$ cat src/rtl/cpu_sequencer_if.sv
// Purpose : bundles the memory-side inputs and decoder-side outputs of the multicycle sequencer.
// Latency : n/a (signal bundle only).
// Backpressure : waitrequest from memory stalls the sequencer in FETCH and MEM.
// Ports   : master = sequencer side (drives state/instr/strobes/counters),
//           slave  = memory/datapath side (drives waitrequest/readdata/pc_next).
interface cpu_sequencer_if;
   logic        waitrequest;
   logic [31:0] readdata;
   logic [31:0] pc_next;
   logic [2:0]  state;
   logic [31:0] instr;
   logic [5:0]  opcode;
   logic [4:0]  b_code;
   logic [5:0]  function_code;
   logic        pc_en;
   logic        retire;
   logic        active;
   logic [31:0] cycle_count;
   logic [31:0] instr_count;

   modport master (
      input  waitrequest, readdata, pc_next,
      output state, instr, opcode, b_code, function_code,
             pc_en, retire, active, cycle_count, instr_count
   );

   modport slave (
      output waitrequest, readdata, pc_next,
      input  state, instr, opcode, b_code, function_code,
             pc_en, retire, active, cycle_count, instr_count
   );
endinterface

$ cat src/rtl/cpu_sequencer.sv
// Purpose : MIPS multicycle sequencer: FETCH/EXEC/MEM/HALT state, instruction register, PC strobe, counters.
// Latency : 2 cycles per non-memory instruction, 3 per memory instruction, +1 per waitrequest cycle.
// Backpressure : waitrequest=1 holds FETCH or MEM; ignored in EXEC and HALT.
// Ports   : clk, reset (async active-low), bus (cpu_sequencer_if.master).
module cpu_sequencer #(
   parameter logic [31:0] RESET_IR = 32'h0000_0000
) (
   input  logic               clk,
   input  logic               reset,
   cpu_sequencer_if.master    bus
);

   typedef enum logic [2:0] {
      S_FETCH = 3'd0,
      S_MEM   = 3'd1,
      S_EXEC  = 3'd2,
      S_HALT  = 3'd3
   } state_t;

   state_t      state_q, state_d;
   logic [31:0] instr_q;
   logic [31:0] cycle_count_q;
   logic [31:0] instr_count_q;
   logic        active_q;
   logic        load_ir;
   logic        final_cycle;
   logic        is_mem_op;
   logic [5:0]  op;

   assign op = instr_q[31:26];

   // Loads and stores need the extra MEM cycle.
   always_comb begin
      is_mem_op = 1'b0;
      case (op)
         6'd32, 6'd33, 6'd34, 6'd35, 6'd36,
         6'd37, 6'd38, 6'd40, 6'd41, 6'd43: is_mem_op = 1'b1;
         default:                           is_mem_op = 1'b0;
      endcase
   end

   // Next-state and strobe decode. final_cycle marks the retiring cycle of an
   // instruction; it alone drives pc_en/retire and the HALT/FETCH choice.
   always_comb begin
      state_d     = state_q;
      load_ir     = 1'b0;
      final_cycle = 1'b0;
      case (state_q)
         S_FETCH: begin
            if (!bus.waitrequest) begin
               load_ir = 1'b1;
               state_d = S_EXEC;
            end
         end
         S_EXEC: begin
            if (is_mem_op) begin
               state_d = S_MEM;
            end else begin
               final_cycle = 1'b1;
               state_d     = (bus.pc_next == 32'd0) ? S_HALT : S_FETCH;
            end
         end
         S_MEM: begin
            if (!bus.waitrequest) begin
               final_cycle = 1'b1;
               state_d     = (bus.pc_next == 32'd0) ? S_HALT : S_FETCH;
            end
         end
         S_HALT:  state_d = S_HALT;
         // Encodings 4-7 recover to FETCH on the next edge.
         default: state_d = S_FETCH;
      endcase
   end

   always_ff @(posedge clk or negedge reset) begin
      if (!reset) begin
         state_q       <= S_FETCH;
         instr_q       <= RESET_IR;
         active_q      <= 1'b1;
         cycle_count_q <= 32'd0;
         instr_count_q <= 32'd0;
      end else begin
         state_q  <= state_d;
         // active falls on the edge that enters HALT, one cycle after the halting retire.
         active_q <= (state_d != S_HALT);
         if (load_ir) begin
            instr_q <= bus.readdata;
         end
         // Counters wrap naturally at 2^32.
         if (state_q != S_HALT) begin
            cycle_count_q <= cycle_count_q + 32'd1;
         end
         if (final_cycle) begin
            instr_count_q <= instr_count_q + 32'd1;
         end
      end
   end

   assign bus.state         = state_q;
   assign bus.instr         = instr_q;
   assign bus.opcode        = instr_q[31:26];
   assign bus.b_code        = instr_q[20:16];
   assign bus.function_code = instr_q[5:0];
   assign bus.pc_en         = final_cycle;
   assign bus.retire        = final_cycle;
   assign bus.active        = active_q;
   assign bus.cycle_count   = cycle_count_q;
   assign bus.instr_count   = instr_count_q;

endmodule

$ cat src/flat_wrapper.sv
// flat-port wrapper written by rule: the top's interface ports become plain ports
module cpu_sequencer_flat 
#(
   parameter logic [31:0] RESET_IR = 32'h0000_0000
)
  (clk, reset, bus_waitrequest, bus_readdata, bus_pc_next, bus_state, bus_instr, bus_opcode, bus_b_code, bus_function_code, bus_pc_en, bus_retire, bus_active, bus_cycle_count, bus_instr_count);
  cpu_sequencer_if bus_i ();
  input  logic clk;
  input  logic reset;
  input wire logic [$bits(bus_i.waitrequest)-1:0] bus_waitrequest;
  input wire logic [$bits(bus_i.readdata)-1:0] bus_readdata;
  input wire logic [$bits(bus_i.pc_next)-1:0] bus_pc_next;
  output wire logic [$bits(bus_i.state)-1:0] bus_state;
  output wire logic [$bits(bus_i.instr)-1:0] bus_instr;
  output wire logic [$bits(bus_i.opcode)-1:0] bus_opcode;
  output wire logic [$bits(bus_i.b_code)-1:0] bus_b_code;
  output wire logic [$bits(bus_i.function_code)-1:0] bus_function_code;
  output wire logic [$bits(bus_i.pc_en)-1:0] bus_pc_en;
  output wire logic [$bits(bus_i.retire)-1:0] bus_retire;
  output wire logic [$bits(bus_i.active)-1:0] bus_active;
  output wire logic [$bits(bus_i.cycle_count)-1:0] bus_cycle_count;
  output wire logic [$bits(bus_i.instr_count)-1:0] bus_instr_count;
  assign bus_i.waitrequest = bus_waitrequest;
  assign bus_i.readdata = bus_readdata;
  assign bus_i.pc_next = bus_pc_next;
  assign bus_state = bus_i.state;
  assign bus_instr = bus_i.instr;
  assign bus_opcode = bus_i.opcode;
  assign bus_b_code = bus_i.b_code;
  assign bus_function_code = bus_i.function_code;
  assign bus_pc_en = bus_i.pc_en;
  assign bus_retire = bus_i.retire;
  assign bus_active = bus_i.active;
  assign bus_cycle_count = bus_i.cycle_count;
  assign bus_instr_count = bus_i.instr_count;
  cpu_sequencer #(.RESET_IR(RESET_IR)) u_core (.clk(clk), .reset(reset), .bus(bus_i));
endmodule
$ cat config.mk
export PLATFORM = asap7
export DESIGN_NAME = cpu_sequencer_flat
export DESIGN_NICKNAME = d
export VERILOG_FILES = /design/src/rtl/cpu_sequencer_if.sv /design/src/rtl/cpu_sequencer.sv /design/src/flat_wrapper.sv
export SDC_FILE = /design/constraint.sdc
export NUM_CORES = 1
export LEC_CHECK = 0
export ABC_AREA = 0
export BUFFER_PORTS_ARGS = -buffer_cell BUFx2_ASAP7_75t_R
export CAP_MARGIN = 40
export CELL_PAD_IN_SITES_DETAIL_PLACEMENT = 2
export CELL_PAD_IN_SITES_GLOBAL_PLACEMENT = 2
export CORE_UTILIZATION = 36
export CORNER = BC
export CTS_CLUSTER_SIZE = 24
export DETAILED_ROUTE_END_ITERATION = 10
export PLACE_DENSITY_LB_ADDON = 0.1
export SYNTH_ARGS = -nofsm -noshare
export SYNTH_HDL_FRONTEND = slang
export SYNTH_SLANG_ARGS = --single-unit
$ cat constraint.sdc
# times in ps, capacitances in fF
create_clock -name clk -period 320 [get_ports clk]
set_input_delay 16 -clock clk [delete_from_list [all_inputs] [get_ports clk]]
set_output_delay 16 -clock clk [all_outputs]
set_load 1 [all_outputs]
$ cat asap7_excerpts/config.mk
# From asap7/config.mk (excerpt)
# The design's config.mk overrides what is set with ?=.
export DONT_USE_CELLS          = *x1p*_ASAP7* *xp*_ASAP7*
export DONT_USE_CELLS          += SDF* ICG*
export MIN_ROUTING_LAYER       ?= M2
export MIN_CLK_ROUTING_LAYER   ?= M4
export MAX_ROUTING_LAYER       ?= M7
$ cat asap7_excerpts/tech.lef
# From asap7/lef/asap7_tech_1x_201209.lef (excerpt)
LAYER M2
  TYPE ROUTING ;
  DIRECTION HORIZONTAL ;
  WIDTH 0.018 ;
  PITCH 0.045 0.036 ;
END M2
LAYER M3
  TYPE ROUTING ;
  DIRECTION VERTICAL ;
  PITCH 0.036 ;
  WIDTH 0.018 ;
END M3
LAYER M4
  TYPE ROUTING ;
  DIRECTION HORIZONTAL ;
  PITCH 0.048 ;
  WIDTH 0.024 ;
END M4
LAYER M5
  TYPE ROUTING ;
  DIRECTION VERTICAL ;
  PITCH 0.048 ;
  WIDTH 0.024 ;
END M5
LAYER M6
  TYPE ROUTING ;
  DIRECTION HORIZONTAL ;
  PITCH 0.064 ;
  WIDTH 0.032 ;
END M6
LAYER M7
  TYPE ROUTING ;
  DIRECTION VERTICAL ;
  PITCH 0.064 ;
  WIDTH 0.032 ;
  TYPE ROUTING ;
  DIRECTION VERTICAL ;
END M7
# From asap7/lef/asap7sc7p5t_28_R_1x_220121a.lef (excerpt)
SITE asap7sc7p5t
  CLASS CORE ;
  SIZE 0.054 BY 0.270 ;
END asap7sc7p5t
$ cat asap7_excerpts/setRC.tcl
# From asap7/setRC.tcl (excerpt)
# Resistance in kohm and capacitance in fF, per um of wire. Final timing uses extracted values instead.
set_layer_rc -layer M2 -resistance 4.62311E-02 -capacitance 1.84542E-01
set_layer_rc -layer M3 -resistance 3.63251E-02 -capacitance 1.53955E-01
set_layer_rc -layer M4 -resistance 2.03083E-02 -capacitance 1.89434E-01
set_layer_rc -layer M5 -resistance 1.93005E-02 -capacitance 1.71593E-01
set_layer_rc -layer M6 -resistance 1.18619E-02 -capacitance 1.76146E-01
set_layer_rc -layer M7 -resistance 1.25311E-02 -capacitance 1.47030E-01
set_wire_rc -signal -resistance 3.23151E-02 -capacitance 1.73323E-01
set_wire_rc -clock -resistance 5.13971E-02 -capacitance 1.44549E-01
$ cat asap7_excerpts/cells.lib
/* An excerpt, not the whole library; the values are those that the flow read. Cells: for some kinds
   of gate, the type with the most instances after synthesis of run 1. It also covers part of the
   worst setup path after layout of run 1. Delay tables are given for some arcs of that path. Of an
   arc's conditions, only those that set its delay on the path are kept. Further tables are
   examples, with their first few index points only. Units and nominal conditions, the same in each
   file, are given once. Everything else is left out. */
/* asap7/lib/NLDM/asap7sc7p5t_AO_RVT_FF_nldm_211120.lib.gz */
library (asap7sc7p5t_AO_RVT_FF_nldm_211120) {
  delay_model : table_lookup;
  capacitive_load_unit (1,ff);
  leakage_power_unit : "1pW";
  time_unit : "1ps";
  voltage_unit : "1V";
  nom_temperature : 0;
  nom_voltage : 0.77;
  operating_conditions (PVT_0P77V_0C) {
    process : 1;
    temperature : 0;
    voltage : 0.77;
  }
  lu_table_template (delay_template_7x7_x1) {
    variable_1 : input_net_transition;
    variable_2 : total_output_net_capacitance;
  }
  cell (AO32x1_ASAP7_75t_R) {
    area : 0.11664;
    pin (Y) {
      direction : output;
      function : "(A1 * A2 * A3) + (B1 * B2)";
      timing () {
        related_pin : "B1";
        timing_sense : positive_unate;
        timing_type : combinational;
        when : "(A1 * A2 * !A3 * B2)";
        cell_fall (delay_template_7x7_x1) {
          index_1 ("5, 10, 20, 40, 80, 160, 320");
          index_2 ("0.72, 1.44, 2.88, 5.76, 11.52, 23.04, 46.08");
          values ( \
            "20.4311, 22.8672, 26.9813, 34.2047, 47.7823, 74.5091, 127.778", \
            "21.7358, 24.1981, 28.2935, 35.5309, 49.246, 76.0279, 129.189", \
            "24.8288, 27.2882, 31.3918, 38.6224, 52.2171, 78.9427, 132.216", \
            "30.4874, 32.9445, 36.994, 44.3208, 57.8847, 84.6183, 137.905", \
            "38.0881, 40.7153, 44.9791, 52.3462, 66.1005, 92.9398, 146.157", \
            "49.0843, 51.9685, 56.4631, 63.9756, 77.723, 104.491, 158.068", \
            "64.5204, 67.8413, 72.8193, 80.6986, 94.5604, 121.354, 174.719" \
          );
        }
      }
    }
    pin (A1) {
      direction : input;
      capacitance : 0.555933;
    }
    pin (A2) {
      direction : input;
      capacitance : 0.469737;
    }
    pin (A3) {
      direction : input;
      capacitance : 0.517448;
    }
    pin (B1) {
      direction : input;
      capacitance : 0.485909;
    }
    pin (B2) {
      direction : input;
      capacitance : 0.443089;
    }
  }
}
/* asap7/lib/NLDM/asap7sc7p5t_INVBUF_RVT_FF_nldm_220122.lib.gz */
library (asap7sc7p5t_INVBUF_RVT_FF_nldm_211120) {
  lu_table_template (delay_template_7x7_x1) {
    variable_1 : input_net_transition;
    variable_2 : total_output_net_capacitance;
  }
  cell (INVx1_ASAP7_75t_R) {
    area : 0.04374;
    leakage_power () {
      value : 32.6162;
    }
    pin (Y) {
      direction : output;
      function : "!A";
      timing () {
        related_pin : "A";
        timing_sense : negative_unate;
        timing_type : combinational;
        cell_rise (delay_template_7x7_x1) {
          index_1 ("5, 10, 20, 40, 80, 160, 320");
          index_2 ("0.72, 1.44, 2.88, 5.76, 11.52, 23.04, 46.08");
          values ( \
            "5.14806, 7.10554, 10.9386, 18.4988, 33.611, 63.8098, 124.057", \
            "6.61307, 8.77241, 12.5882, 20.1878, 35.2695, 65.3812, 125.717", \
            "8.68634, 11.5546, 16.0743, 23.6779, 38.7117, 68.7532, 129.057", \
            "11.5826, 15.3862, 21.4407, 30.6086, 45.8807, 76.0423, 136.01", \
            "15.5679, 20.7902, 28.861, 41.2033, 59.6935, 89.9615, 149.886", \
            "21.3729, 28.3053, 39.0587, 55.8996, 80.5968, 117.616, 178.899", \
            "30.1036, 39.2435, 53.6985, 75.924, 109.691, 159.007, 233.942" \
          );
        }
      }
    }
    pin (A) {
      direction : input;
      capacitance : 0.683716;
    }
  }
}
/* asap7/lib/NLDM/asap7sc7p5t_SIMPLE_RVT_FF_nldm_211120.lib.gz */
library (asap7sc7p5t_SIMPLE_RVT_FF_nldm_250407) {
  cell (NOR2x1_ASAP7_75t_R) {
    area : 0.08748;
    cell_leakage_power : 45.8729;
    leakage_power () {
      value : 45.8729;
    }
    pin (Y) {
      direction : output;
      function : "(!A * !B)";
    }
    pin (A) {
      direction : input;
      capacitance : 1.08944;
    }
    pin (B) {
      direction : input;
      capacitance : 1.10419;
    }
  }
  cell (XNOR2x2_ASAP7_75t_R) {
    area : 0.16038;
    cell_leakage_power : 154.365;
    leakage_power () {
      value : 154.365;
    }
    pin (Y) {
      direction : output;
      function : "(A * B) + (!A * !B)";
    }
    pin (A) {
      direction : input;
      capacitance : 1.08224;
    }
    pin (B) {
      direction : input;
      capacitance : 1.01434;
    }
  }
}
/* asap7/lib/NLDM/asap7sc7p5t_SEQ_RVT_FF_nldm_220123.lib */
library (asap7sc7p5t_SEQ_RVT_FF_nldm_220123) {
  power_lut_template (passive_power_template_7x1) {
    variable_1 : input_transition_time;
  }
  cell (DFFASRHQNx1_ASAP7_75t_R) {
    area : 0.37908;
    leakage_power () {
      value : 190.671;
    }
    pin (QN) {
      direction : output;
      function : "IQN";
    }
    pin (CLK) {
      direction : input;
      capacitance : 0.503152;
      internal_power () {
        when : "(!D * !RESETN * !SETN * !QN)";
        rise_power (passive_power_template_7x1) {
          index_1 ("5, 10");
          values ( \
            "0.3345, 0.32966" \
          );
        }
      }
    }
    pin (D) {
      direction : input;
      capacitance : 0.623429;
    }
    pin (RESETN) {
      direction : input;
      capacitance : 0.802909;
    }
    pin (SETN) {
      direction : input;
      capacitance : 1.16446;
    }
    ff (IQN,IQNN) {
      clear : "!SETN";
      clocked_on : "CLK";
      next_state : "!D";
      preset : "!RESETN";
    }
  }
}
== Word-level counts from Yosys, hierarchy flattened ==
Index checks and enable logic that the tools add are counted.

* Output and inout bits: 119
* Register bits: 100
* Input bits: 67
* Logic and storage cells: 35

* Eq/ne operators: 15
* Reductions and logical operators: 3
* Mux-type cells: 10
* $add $sub $neg: 2

{| class="wikitable"
|+ Operators by type and width
! kind !! count
|-
| $add 32x1->32 const B || 2
|-
| $eq 6x6->1 const B || 10
|-
| $logic_not 32->1 || 1
|-
| $pmux 3 s4 || 1
|-
| $reduce_or 10->1 || 1
|-
| $mux 3 || 3
|-
| $eq 3x2->1 const B || 2
|-
| $ne 3x2->1 const B || 2
|-
| $mux 1 || 4
|-
| $eq 3x1->1 const B || 1
|-
| $logic_not 3->1 || 1
|-
| $mux 2 || 1
|-
| $pmux 1 s2 || 1
|}

== Depth between registers and ports, before layout ==
Gate-level depths: netlist of run 1.

* Depth after elaboration: 6
* Mapped depth: 8
* Depth with buffers taken out: 5

== Worst setup path before layout of run 1 ==
Ideal clock, no wire load.

* Path kind: register to register
* Start point: register u_core.state_q[1] (netlist: u_core.bus.state[1])
* End point: register u_core.cycle_count_q[25] (netlist: u_core.bus.cycle_count[25])
* Arrival time: 208.4 ps
* Data required time: 305.3 ps
* Setup slack: 97.0 ps
* Setup time: 14.7 ps
* Stages on the path, launching flop included: 8
* Buffers on the path: 2
* Period minus slack after synthesis: 223.0 ps
* Path through: DFFASRHQNx1 > NOR2x2 > OR4x1 > BUFx6f > OR3x1 > BUFx3 > OR4x1 > XNOR2x2

* Cells in the longest elaborated chain, start to end: 1

{| class="wikitable"
|+ RTL lines
! what !! line !! source
|-
| start, declared || cpu_sequencer.sv:20 || <nowiki>state_t state_q, state_d;</nowiki>
|-
| start signal, assigned || cpu_sequencer.sv:83 || <nowiki>state_q <= state_d;</nowiki>
|-
| $ne 3x2->1 || cpu_sequencer.sv:90 || <nowiki>if (state_q != S_HALT) begin</nowiki>
|-
| end signal, assigned || cpu_sequencer.sv:91 || <nowiki>cycle_count_q <= cycle_count_q + 32'd1;</nowiki>
|-
| end, declared || cpu_sequencer.sv:22 || <nowiki>logic [31:0] cycle_count_q;</nowiki>
|}

No other way between the ends.
A chain may end at the register's enable or synchronous reset.

== Final worst setup path of run 1 ==
* Start point: register u_core.state_q[1] (netlist: u_core.bus.state[1])
* End point: output port bus_pc_en

* Cells in the longest elaborated chain, start to end: 2
* Elaborated cells on any way between the ends: 3
* Those cells by class: 2 x eq/ne; 1 x mux

{| class="wikitable"
|+ RTL lines
! what !! line !! source
|-
| $eq 3x1->1 / $eq 3x2->1 (equally long branches) || cpu_sequencer.sv:48 || <nowiki>case (state_q)</nowiki>
|-
| $pmux 1 s2 (*) || cpu_sequencer.sv:48 ||
|-
| end, declared || flat_wrapper.sv:18 || <nowiki>output wire logic [$bits(bus_i.pc_en)-1:0] bus_pc_en;</nowiki>
|}

Mark *: on every way between the ends. The rest lies on a longest branch, timed or not.

== The excerpt's cells in the synthesized netlist of run 1 ==
{| class="wikitable"
|+ Cells by type
! library cell !! count !! area (µm²)
|-
| INVx1 || 100 || 4.374
|-
| DFFASRHQNx1 || 99 || 37.529
|-
| XNOR2x2 || 44 || 7.057
|-
| NOR2x1 || 37 || 3.237
|-
| AO32x1 || 1 || 0.117
|-
| other types (28) || 206 || 20.689
|-
| total || 487 || 73.002
|}

== Cell delays on the worst setup path of the routed design of run 1 ==
Loads are pin plus wire capacitance. Wire resistance can move a delay away from a plain table lookup.

* Path kind: register to output
* Launch clock arrival: 49.7 ps

{| class="wikitable"
|+ Arc by arc
! library cell !! timing arc !! edges !! input wire delay (ps) !! input slew (ps) !! fanout !! load capacitance (fF) !! arc delay (ps)
|-
| DFFASRHQNx1 || CLK to QN || rise to rise || 0.0 || 22.9 || 5 || 6.65 || 63.1
|-
| INVx2 || A to Y || rise to fall || 0.5 || 50.2 || 4 || 3.59 || 14.9
|-
| OR3x4 || A to Y || fall to fall || 0.2 || 19.8 || 1 || 0.63 || 33.9
|-
| AO32x1 || B1 to Y || fall to fall || 0.1 || 11.5 || 1 || 0.83 || 22.6
|-
| BUFx3 || A to Y || fall to fall || 0.1 || 9.5 || 34 || 27.71 || 29.5
|-
| INVx1 || A to Y || fall to rise || 8.5 || 60.7 || 2 || 1.41 || 17.9
|-
| BUFx2 || A to Y || rise to rise || 0.2 || 21.9 || 1 || 1.21 || 17.1
|}

* Arrival time: 258.2 ps
* Data required time: 304.0 ps
* Setup slack: 45.8 ps

==> impl_metrics.ini, run 1 <==
[global_routing]
m4_usage_pct = 3.54
track_usage_pct = 9.26
use_m2_pct = 17.9
grt_max_degree = 50
use_m3_pct = 20.3
grt_overflow = 0
grt_pass1_vias = 6036
grt-busiest-layer = M3
grt_pass1_wl_mm = 3.11

[power]
power_density_mw_per_mm2 = 21600
p_total_mw = 2.17
p_leak_nw = 50.3
peakVddDrop_mv = 5.07

[logic_synthesis]
synth_area_sq_um = 73.0
yosysWarnings = 1
ys_seq_area_share_pct = 51.4
yosysMostFrequentCell = INVx1
synth.top_cell.area_share_pct = 51.4
yosys-top-cells-area = DFFASRHQNx1 (51%), XNOR2x2 (9.7%), INVx1 (6.0%)
syn_inst = 487
synthDistinctLibCells = 33
ys_ff_latch = 99
syn_avg_cell_area_sq_um = 0.150
synth_top_flop_cell = DFFASRHQNx1
synthTopCellsByCount = INVx1 (100), DFFASRHQNx1 (99), XNOR2x2 (44), NOR2x1 (37), AO21x1 (32)
yosys.area.top_type = DFFASRHQNx1
async_reset_ff_share_pct = 100

[placement]
dp_hpwl_mm = 1.36
io_buffers = 184
gp_congestion = 0.564

[sta]
fmax_ghz = 3.65
fin_crit_sh_pct = 85.7
setup_viol = 0
slew_viol_final = 0
grt_setup_unrepaired = no
tightest_slew_ps = 102
tns_ps = 0
final_hold_viol_count = 0
maxSlewHeadroom_pct = 68.0
fin_crit_ps = 274
worst_clock_skew_ps = 5.69

[detailed_routing]
drc = 0
dr.first_iter.drc_count = 102
ant_nets = 0
firstDrtPassIters = 4
drt_wl_total_mm = 1.96
via_per_inst = 5.96
vias = 5707
wl_per_cell_microns = 2.05

[clock_network]
clock-sinks = 99
numCtsBuffers = 9
cts_tree = done
htreeDepth = 3
post_cts_resized = 0
clkTransAtPathRegs_ps = 23
clock_latency_ps = 53
cts_root_buf = BUFx4
clockBufferDepth = 2
postCtsSetupRepairBufs = 0
cts_hold_buf = 101

[setup_path]
path_buf_inv = 4
worstSetupPathType = reg -> out
max_stage_delay_ps = 63
required_ps = 304
worstPathArrival_ps = 258
critPathMaxFanout = 34
timing.critical_path.depth = 6
path_cells = INVx2 > OR3x4 > AO32x1 > BUFx3 > INVx1 > BUFx2
crit_path_end_kind = primary output
cp_top_family = buffers and inverters
cp_slowest_cell = DFFASRHQNx1
rr_worst_depth = 5
start_kind = flop

[cells_and_area]
drive_gt1_share_pct = 44.4
n_antenna_cell = 0
nFillCells = 1422
ff_latch_area_sq_um = 37.5
nets = 915
multiInputGateArea_sq_um = 27.9
areaGrowthSynthToFinish_pct = 37.6

[run_status]
status = finished, final reports clean

[hold_path]
hold_class = in -> reg
min_path_cells = 5

[floorplan]
initial_core_util_pct = 36.6
coreArea_sq_um = 199
die_h_microns = 16.2
num_rows = 52
ios = 186
dieArea_sq_um = 264
chipWidth_microns = 16.2

[run]
drv_cap = 0
==> placed cells by master (no fill, tap or decap), types with 3 or more instances in the layout <==
master	instances
AND2x2	7
OAI21x1	6
OR4x1	31
INVx5	4
TIEHIx1	99
OR3x1	30
AO21x1	32
OR5x1	20
BUFx2	285
XNOR2x2	44
BUFx4	9
OR2x2	9
BUFx3	3
XNOR2x1	14
NOR2x1	37
INVx1	100
DFFASRHQNx1	99
==> metal layers <==
| layer | share of wire (%) | vias to the layer above | wire, microns |
|---|---|---|---|
| M7 | 0 | - | 0 |
| M2 | 34 | 3130 | 670 |
| M4 | 8.6 | 118 | 169 |
| M1 | - | 2134 | - |
| M6 | 0 | 0 | 0 |
| M3 | 52 | 325 | 1030 |
| M5 | 4.8 | 0 | 95 |
==> through the flow <==
step                util (%)  worst slack, ps  hold slack (ps)  instance area, sq um  cells
floorplan                  -             97.0            -9.79                  77.3    585
global placement        45.8             69.1             30.9                  91.2    840
finish                  50.4             45.8             9.97                   100    957
detailed placement      45.8             66.5             31.1                  91.2    840
CTS                     50.4             46.2             8.33                   100    957
global route            50.4             35.8             8.86                   100    957
==> cells by family after synthesis <==
| kind of cell | count (synthesis) | share of synthesized area, % |
|---|---|---|
| xor gates and xnor gates | 58 | 13.0 |
| other | 2 | 0.120 |
| AOI/OAI and AO/OA | 44 | 5.93 |
| and+or+nand+nor | 144 | 19.1 |
| buffers and inverters | 139 | 10.3 |
| adders and majority gates | 1 | 0.180 |
| DFF | 99 | 51.4 |
==> final cells by class <==
class,count,area share (%)
tie cells,100,4.35
well taps,104,3.02
inverters,101,4.41
flip-flops and latches,99,37.4
multi-input cells,247,27.8
clock buffers,9,0.914
repair buffers,290,21.2
clock inverters,7,0.929
==> state kept, by name, summed over array words and instances, names as in the netlist <==
signal and cells:
u_core.bus.active 1, u_core.bus.instr 32, u_core.bus.instr_count 32, u_core.bus.state 2
u_core.bus.cycle_count 32
==> worst paths after layout <==
path                                                    to                       start  slack [ps]
worst max-delay path                             bus_pc_en         u_core.bus.state[1]          46
worst min-delay path                   u_core.bus.state[0]             bus_pc_next[27]          10
worst max register to register  u_core.bus.instr_count[31]   u_core.bus.instr_count[0]          60
worst min register to register  u_core.bus.instr_count[30]  u_core.bus.instr_count[30]          47
max in group asynchronous             u_core.bus.instr[26]                       reset         259
min in group asynchronous                u_core.bus.active                       reset          13
==> worst register-to-register path, stage delays in order, from the launching register on <==
cell and delay [ps]:
DFFASRHQNx1 58, OR5x1 64, OR3x1 37, OR5x1 37
OR4x1 29, XNOR2x2 21
==> power by group <==
group          switching (mW)  internal, mW  total (mW)
sequential              0.161         0.647       0.808
clock                   0.183        0.0865       0.269
combinational           0.506         0.590        1.10
total                   0.849          1.32        2.17
No activity file was read; power rests on OpenSTA's default activity.
==> run 2, diff against run 1 <==
--- a/config.mk
+++ b/config.mk
@@ -10,8 +10,10 @@
 export CAP_MARGIN = 40
 export CELL_PAD_IN_SITES_DETAIL_PLACEMENT = 2
 export CELL_PAD_IN_SITES_GLOBAL_PLACEMENT = 2
-export CORE_UTILIZATION = 36
+export CORE_MARGIN = 2.5
+export CORE_UTILIZATION = 37
 export CORNER = BC
+export CTS_BUF_LIST = BUFx4_ASAP7_75t_R
 export CTS_CLUSTER_SIZE = 24
 export DETAILED_ROUTE_END_ITERATION = 10
 export PLACE_DENSITY_LB_ADDON = 0.1
==> run 2 against run 1 <==
Clock skew is 1.6 ps lower; register-to-register slack worse by 3 ps; setup slack lost 17 ps; sequential power about the same; via count is 0.21% lower.
==> impl_metrics.ini, run 2 (synthesized netlist as in run 1, its figures left out) <==
[setup_path]
cp_top_family = buffers and inverters
worstSetupPathType = reg -> out
crit_path_end_kind = primary output
ff2ff_setup_slack_ps = 58
worstPathArrival_ps = 275
critPathMaxFanout = 19
path_buf_inv = 4
required_ps = 304
max_stage_delay_ps = 62
cp_slowest_cell = DFFASRHQNx1
path_cells = INVx2 > OR3x4 > AO32x1 > BUFx6f > INVx1 > BUFx2
start_kind = flop

[floorplan]
num_rows = 51
ios = 186
dieArea_sq_um = 363
coreArea_sq_um = 193
initial_core_util_pct = 37.9
die_h_microns = 19.0
chipWidth_microns = 19.0

[clock_network]
numCtsBuffers = 9
cts_root_buf = BUFx4
post_cts_resized = 0
clock-sinks = 99
clock_latency_ps = 50
clkTransAtPathRegs_ps = 22
cts_tree = done
clockBufferDepth = 2
htreeDepth = 3

[sta]
setup_viol = 0
worst_clock_skew_ps = 4.10
fin_crit_ps = 291
tightest_slew_ps = 107
slew_viol_final = 0
maxSlewHeadroom_pct = 66.5
fmax_ghz = 3.43
final_hold_viol_count = 0
tns_ps = 0
fin_crit_sh_pct = 91.0
grt_setup_unrepaired = no
worst_slack_ps = 28.7

[placement]
dp_slack_ps = 62.3
place_inst = 838
dp_hpwl_mm = 1.64
gp_congestion = 0.537
io_buffers = 184

[global_routing]
grt_max_degree = 64
grt_pass1_vias = 5878
grt_pass1_wl_mm = 3.39
track_usage_pct = 7.43
grt_overflow = 0

[detailed_routing]
dr.first_iter.drc_count = 123
wl_per_cell_microns = 2.38
ant_nets = 0
drc = 0
vias = 5695
firstDrtPassIters = 4
via_per_inst = 5.98
drt_wl_total_mm = 2.26

[hold_path]
hold_class = in -> reg

[cells_and_area]
drive_gt1_share_pct = 44.2
n_antenna_cell = 0
fin_cells = 952
layout_common_cells = BUFx2 (281), INVx1 (100), DFFASRHQNx1 (99), TIEHIx1 (99), XNOR2x2 (44)
utilization_pct = 52.0
final_common_cell = BUFx2
areaGrowthSynthToFinish_pct = 37.1
nets = 912

[run_status]
status = finished, final reports clean

[power]
power_density_mw_per_mm2 = 21700
p_leak_nw = 50.3
peakVddDrop_mv = 4.72

[run]
drv_cap = 0
## run 2: final timing paths
check / startpoint / cells past startpoint / endpoint
worst max-delay path: u_core.bus.state[1] / 6 / bus_pc_en
worst min-delay path: bus_readdata[20] / 4 / u_core.bus.instr[20]
worst max register to register: u_core.bus.state[1] / 6 / u_core.bus.instr_count[18]
worst min register to register: u_core.bus.instr_count[30] / 2 / u_core.bus.instr_count[30]
max in group asynchronous: reset / 6 / u_core.bus.cycle_count[3]
min in group asynchronous: reset / 4 / u_core.bus.instr_count[13]
## run 2: routing by layer
layer | GRT usage, % | vias up | routed length (microns)
M1 | - | 2132 | -
M2 | 12.8 | 3125 | 725
M3 | 15.5 | 324 | 1110
M4 | 5.05 | 114 | 285
M5 | 2.90 | 0 | 142
M6 | 0 | 0 | 0
M7 | 0 | - | 0
## run 2: what timing repair did
item,CTS,global route
hold buffers,95,2
setup buffers,0,0
endpoints found under the hold margin,36,20
## run 2: report_power, final
part	switching, mW	leakage, nW	internal, mW
sequential	0.162	11.4	0.647
clock	0.168	1.06	0.0798
combinational	0.521	37.8	0.593
## run 2: final cells by class
class	instances	area, sq um
flip-flops and latches	99	37.5
well taps	102	2.97
repair buffers	287	21.4
inverters	101	4.43
clock inverters	7	0.539
fillers	1386	92.5
multi-input cells	247	27.9
clock buffers	9	0.919
tie cells	100	4.37
## run 2: worst reg2reg max path, delay by kind of cell, from the launching register on
kind | cells | stage delay [ps]
flip-flops | 1 | 62
XOR/XNOR | 1 | 21
AO/OA/AOI/OAI | 1 | 52
buffers and inverters | 2 | 49
AND/OR/NAND/NOR | 2 | 65
## run 2: stage by stage
stage,hold WS [ps],total power [mW],cell area [sq um]
after floorplan,-9.79,1.54,77.3
after global placement,30.9,1.81,91.2
after detailed placement,31.1,1.83,91.2
after CTS,0.213,2.17,99.6
after global routing,0.709,2.27,100
final,3.58,2.17,100
==> run 3, diff against run 2 <==
==> constraint.sdc (replaced) <==
# times in ps, capacitances in fF
create_clock -name clk -period 320 [get_ports clk]
set_input_delay 48 -clock clk [delete_from_list [all_inputs] [get_ports clk]]
set_output_delay 48 -clock clk [all_outputs]
set_load 1 [all_outputs]
==> run 3 against run 2 <==
Sequential share of layout area up 3.1 points; wire length fell by 12%; first-iteration DRC count grew 3.3%; combinational power shrank 12%; sequential power fell by 0.9%.
==> impl_metrics.ini, run 3 (synthesized netlist as in run 1, its figures left out) <==
[run_status]
status = finished, final reports clean

[setup_path]
endpoint = bus_pc_en
worstSetupPathType = reg -> out
ff2ff_setup_slack_ps = 64
start_kind = flop
crit_path_start = u_core.bus.state[1]
required_ps = 272
critPathMaxFanout = 34
worstReg2RegEnd = u_core.bus.instr_count[29]
cp_slowest_cell = DFFASRHQNx1
worstPathArrival_ps = 253
path_cells = INVx2 > OR3x4 > AO32x1 > BUFx3 > INVx1 > BUFx2
crit_path_end_kind = primary output
rr_worst_depth = 5
max_stage_delay_ps = 62
r2r_start = u_core.bus.instr_count[0]

[cells_and_area]
nets = 813
final_common_cell = BUFx2
n_antenna_cell = 0
fin_area_sq_um = 92.4
areaGrowthSynthToFinish_pct = 26.6
layout_common_cells = BUFx2 (184), INVx1 (100), DFFASRHQNx1 (99), TIEHIx1 (99), XNOR2x2 (44)
drive_gt1_share_pct = 36.8
nFillCells = 1298

[floorplan]
coreArea_sq_um = 193
ios = 186
num_rows = 51
die_h_microns = 19.0
dieArea_sq_um = 363
chipWidth_microns = 19.0
initial_core_util_pct = 37.9

[power]
seq_power_share_pct = 39.8
p_total_mw = 2.02
power_density_mw_per_mm2 = 21800
p_leak_nw = 45.5
pwr-share-comb_pct = 48.5
internal-power_mw = 1.23
p_switching_uw = 789
peakVddDrop_mv = 5.19
p_sw_share_pct = 39.1
pwr-share-clk_pct = 11.7

[clock_network]
clkTransAtPathRegs_ps = 23
clock-sinks = 99
cts_hold_buf = 0
post_cts_resized = 0
cts_root_buf = BUFx4
clockBufferDepth = 2
postCtsSetupRepairBufs = 0
clock_latency_ps = 50
numCtsBuffers = 9
cts_tree = done
htreeDepth = 3

[global_routing]
grt_pass1_wl_mm = 3.01
grt_overflow = 0
grt_max_degree = 39
track_usage_pct = 6.56
grt_pass1_vias = 5289

[sta]
tns_ps = 0
grt_setup_unrepaired = no
fmax_ghz = 3.33
fin_crit_ps = 301
tightest_slew_ps = 125
holdWs_ps = 7.85
slew_viol_final = 0
final_hold_viol_count = 0
setup_viol = 0
fin_crit_sh_pct = 93.9
maxSlewHeadroom_pct = 60.8
worst_clock_skew_ps = 4.59
worst_slack_ps = 19.5

[detailed_routing]
wl_per_cell_microns = 2.32
firstDrtPassIters = 4
dr.first_iter.drc_count = 127
via_per_inst = 6.08
drt_wl_total_mm = 1.98
ant_nets = 0
drc = 0
vias = 5184

[run]
drv_cap = 0

[placement]
dpl-instance-area_sq_um = 91.1
dp_hpwl_mm = 1.63
dp_slack_ps = 67.8
gp_congestion = 0.546
io_buffers = 184

[hold_path]
hold_class = in -> reg
run 3: how the worst min path moves through the flow:
stage,endpoint,slack (ps),depth (start not counted),from
floorplan,u_core.bus.active,22,0,reset
global placement,u_core.bus.cycle_count[18],46,2,u_core.bus.cycle_count[18]
detailed placement,u_core.bus.cycle_count[13],47,2,u_core.bus.cycle_count[13]
CTS,u_core.bus.instr[6],6,2,bus_readdata[6]
global route,u_core.bus.instr[24],4,2,bus_readdata[24]
finish,u_core.bus.instr[31],8,2,bus_readdata[31]
run 3: worst max-delay path, delay by kind of cell, from the launching register on:
family / cells / cell delay (ps)
simple gates: 1 / 34
compound gates: 1 / 22
buf+inv: 4 / 78
flops: 1 / 62
run 3: metrics by stage:
stage | utilization [%] | std cells
after floorplan | - | 585
after global placement | 47.3 | 837
after detailed placement | 47.3 | 837
after CTS | 48.0 | 852
after global routing | 48.0 | 852
final | 48.0 | 852
run 3: layout make-up:
| class | count | area, sq um | area share [%] |
|---|---|---|---|
| tie | 100 | 4.37 | 4.73 |
| clock buffer | 9 | 0.919 | 0.994 |
| clock inverter | 6 | 0.423 | 0.457 |
| tap | 102 | 2.97 | 3.22 |
| sequential | 99 | 37.5 | 40.6 |
| multi-input combinational | 247 | 27.9 | 30.2 |
| inverter | 101 | 4.43 | 4.80 |
| timing repair buffer | 188 | 13.9 | 15.0 |
run 3: power by group through the flow:
stage               logic [mW]  clock network, mW  registers, mW
floorplan                0.751                  0          0.786
global placement         0.984                  0          0.812
detailed placement        1.00                  0          0.819
CTS                       1.00              0.241          0.805
global route              1.04              0.256          0.817
finish                   0.978              0.235          0.803
run 3: metal layers:
layer,up-vias,routed length [microns],GRT usage [%]
M7,-,0,0
M3,292,879,12.1
M4,118,289,5.02
M2,2844,643,11.7
M6,0,0,0
M5,2,167,3.77
M1,1928,-,-
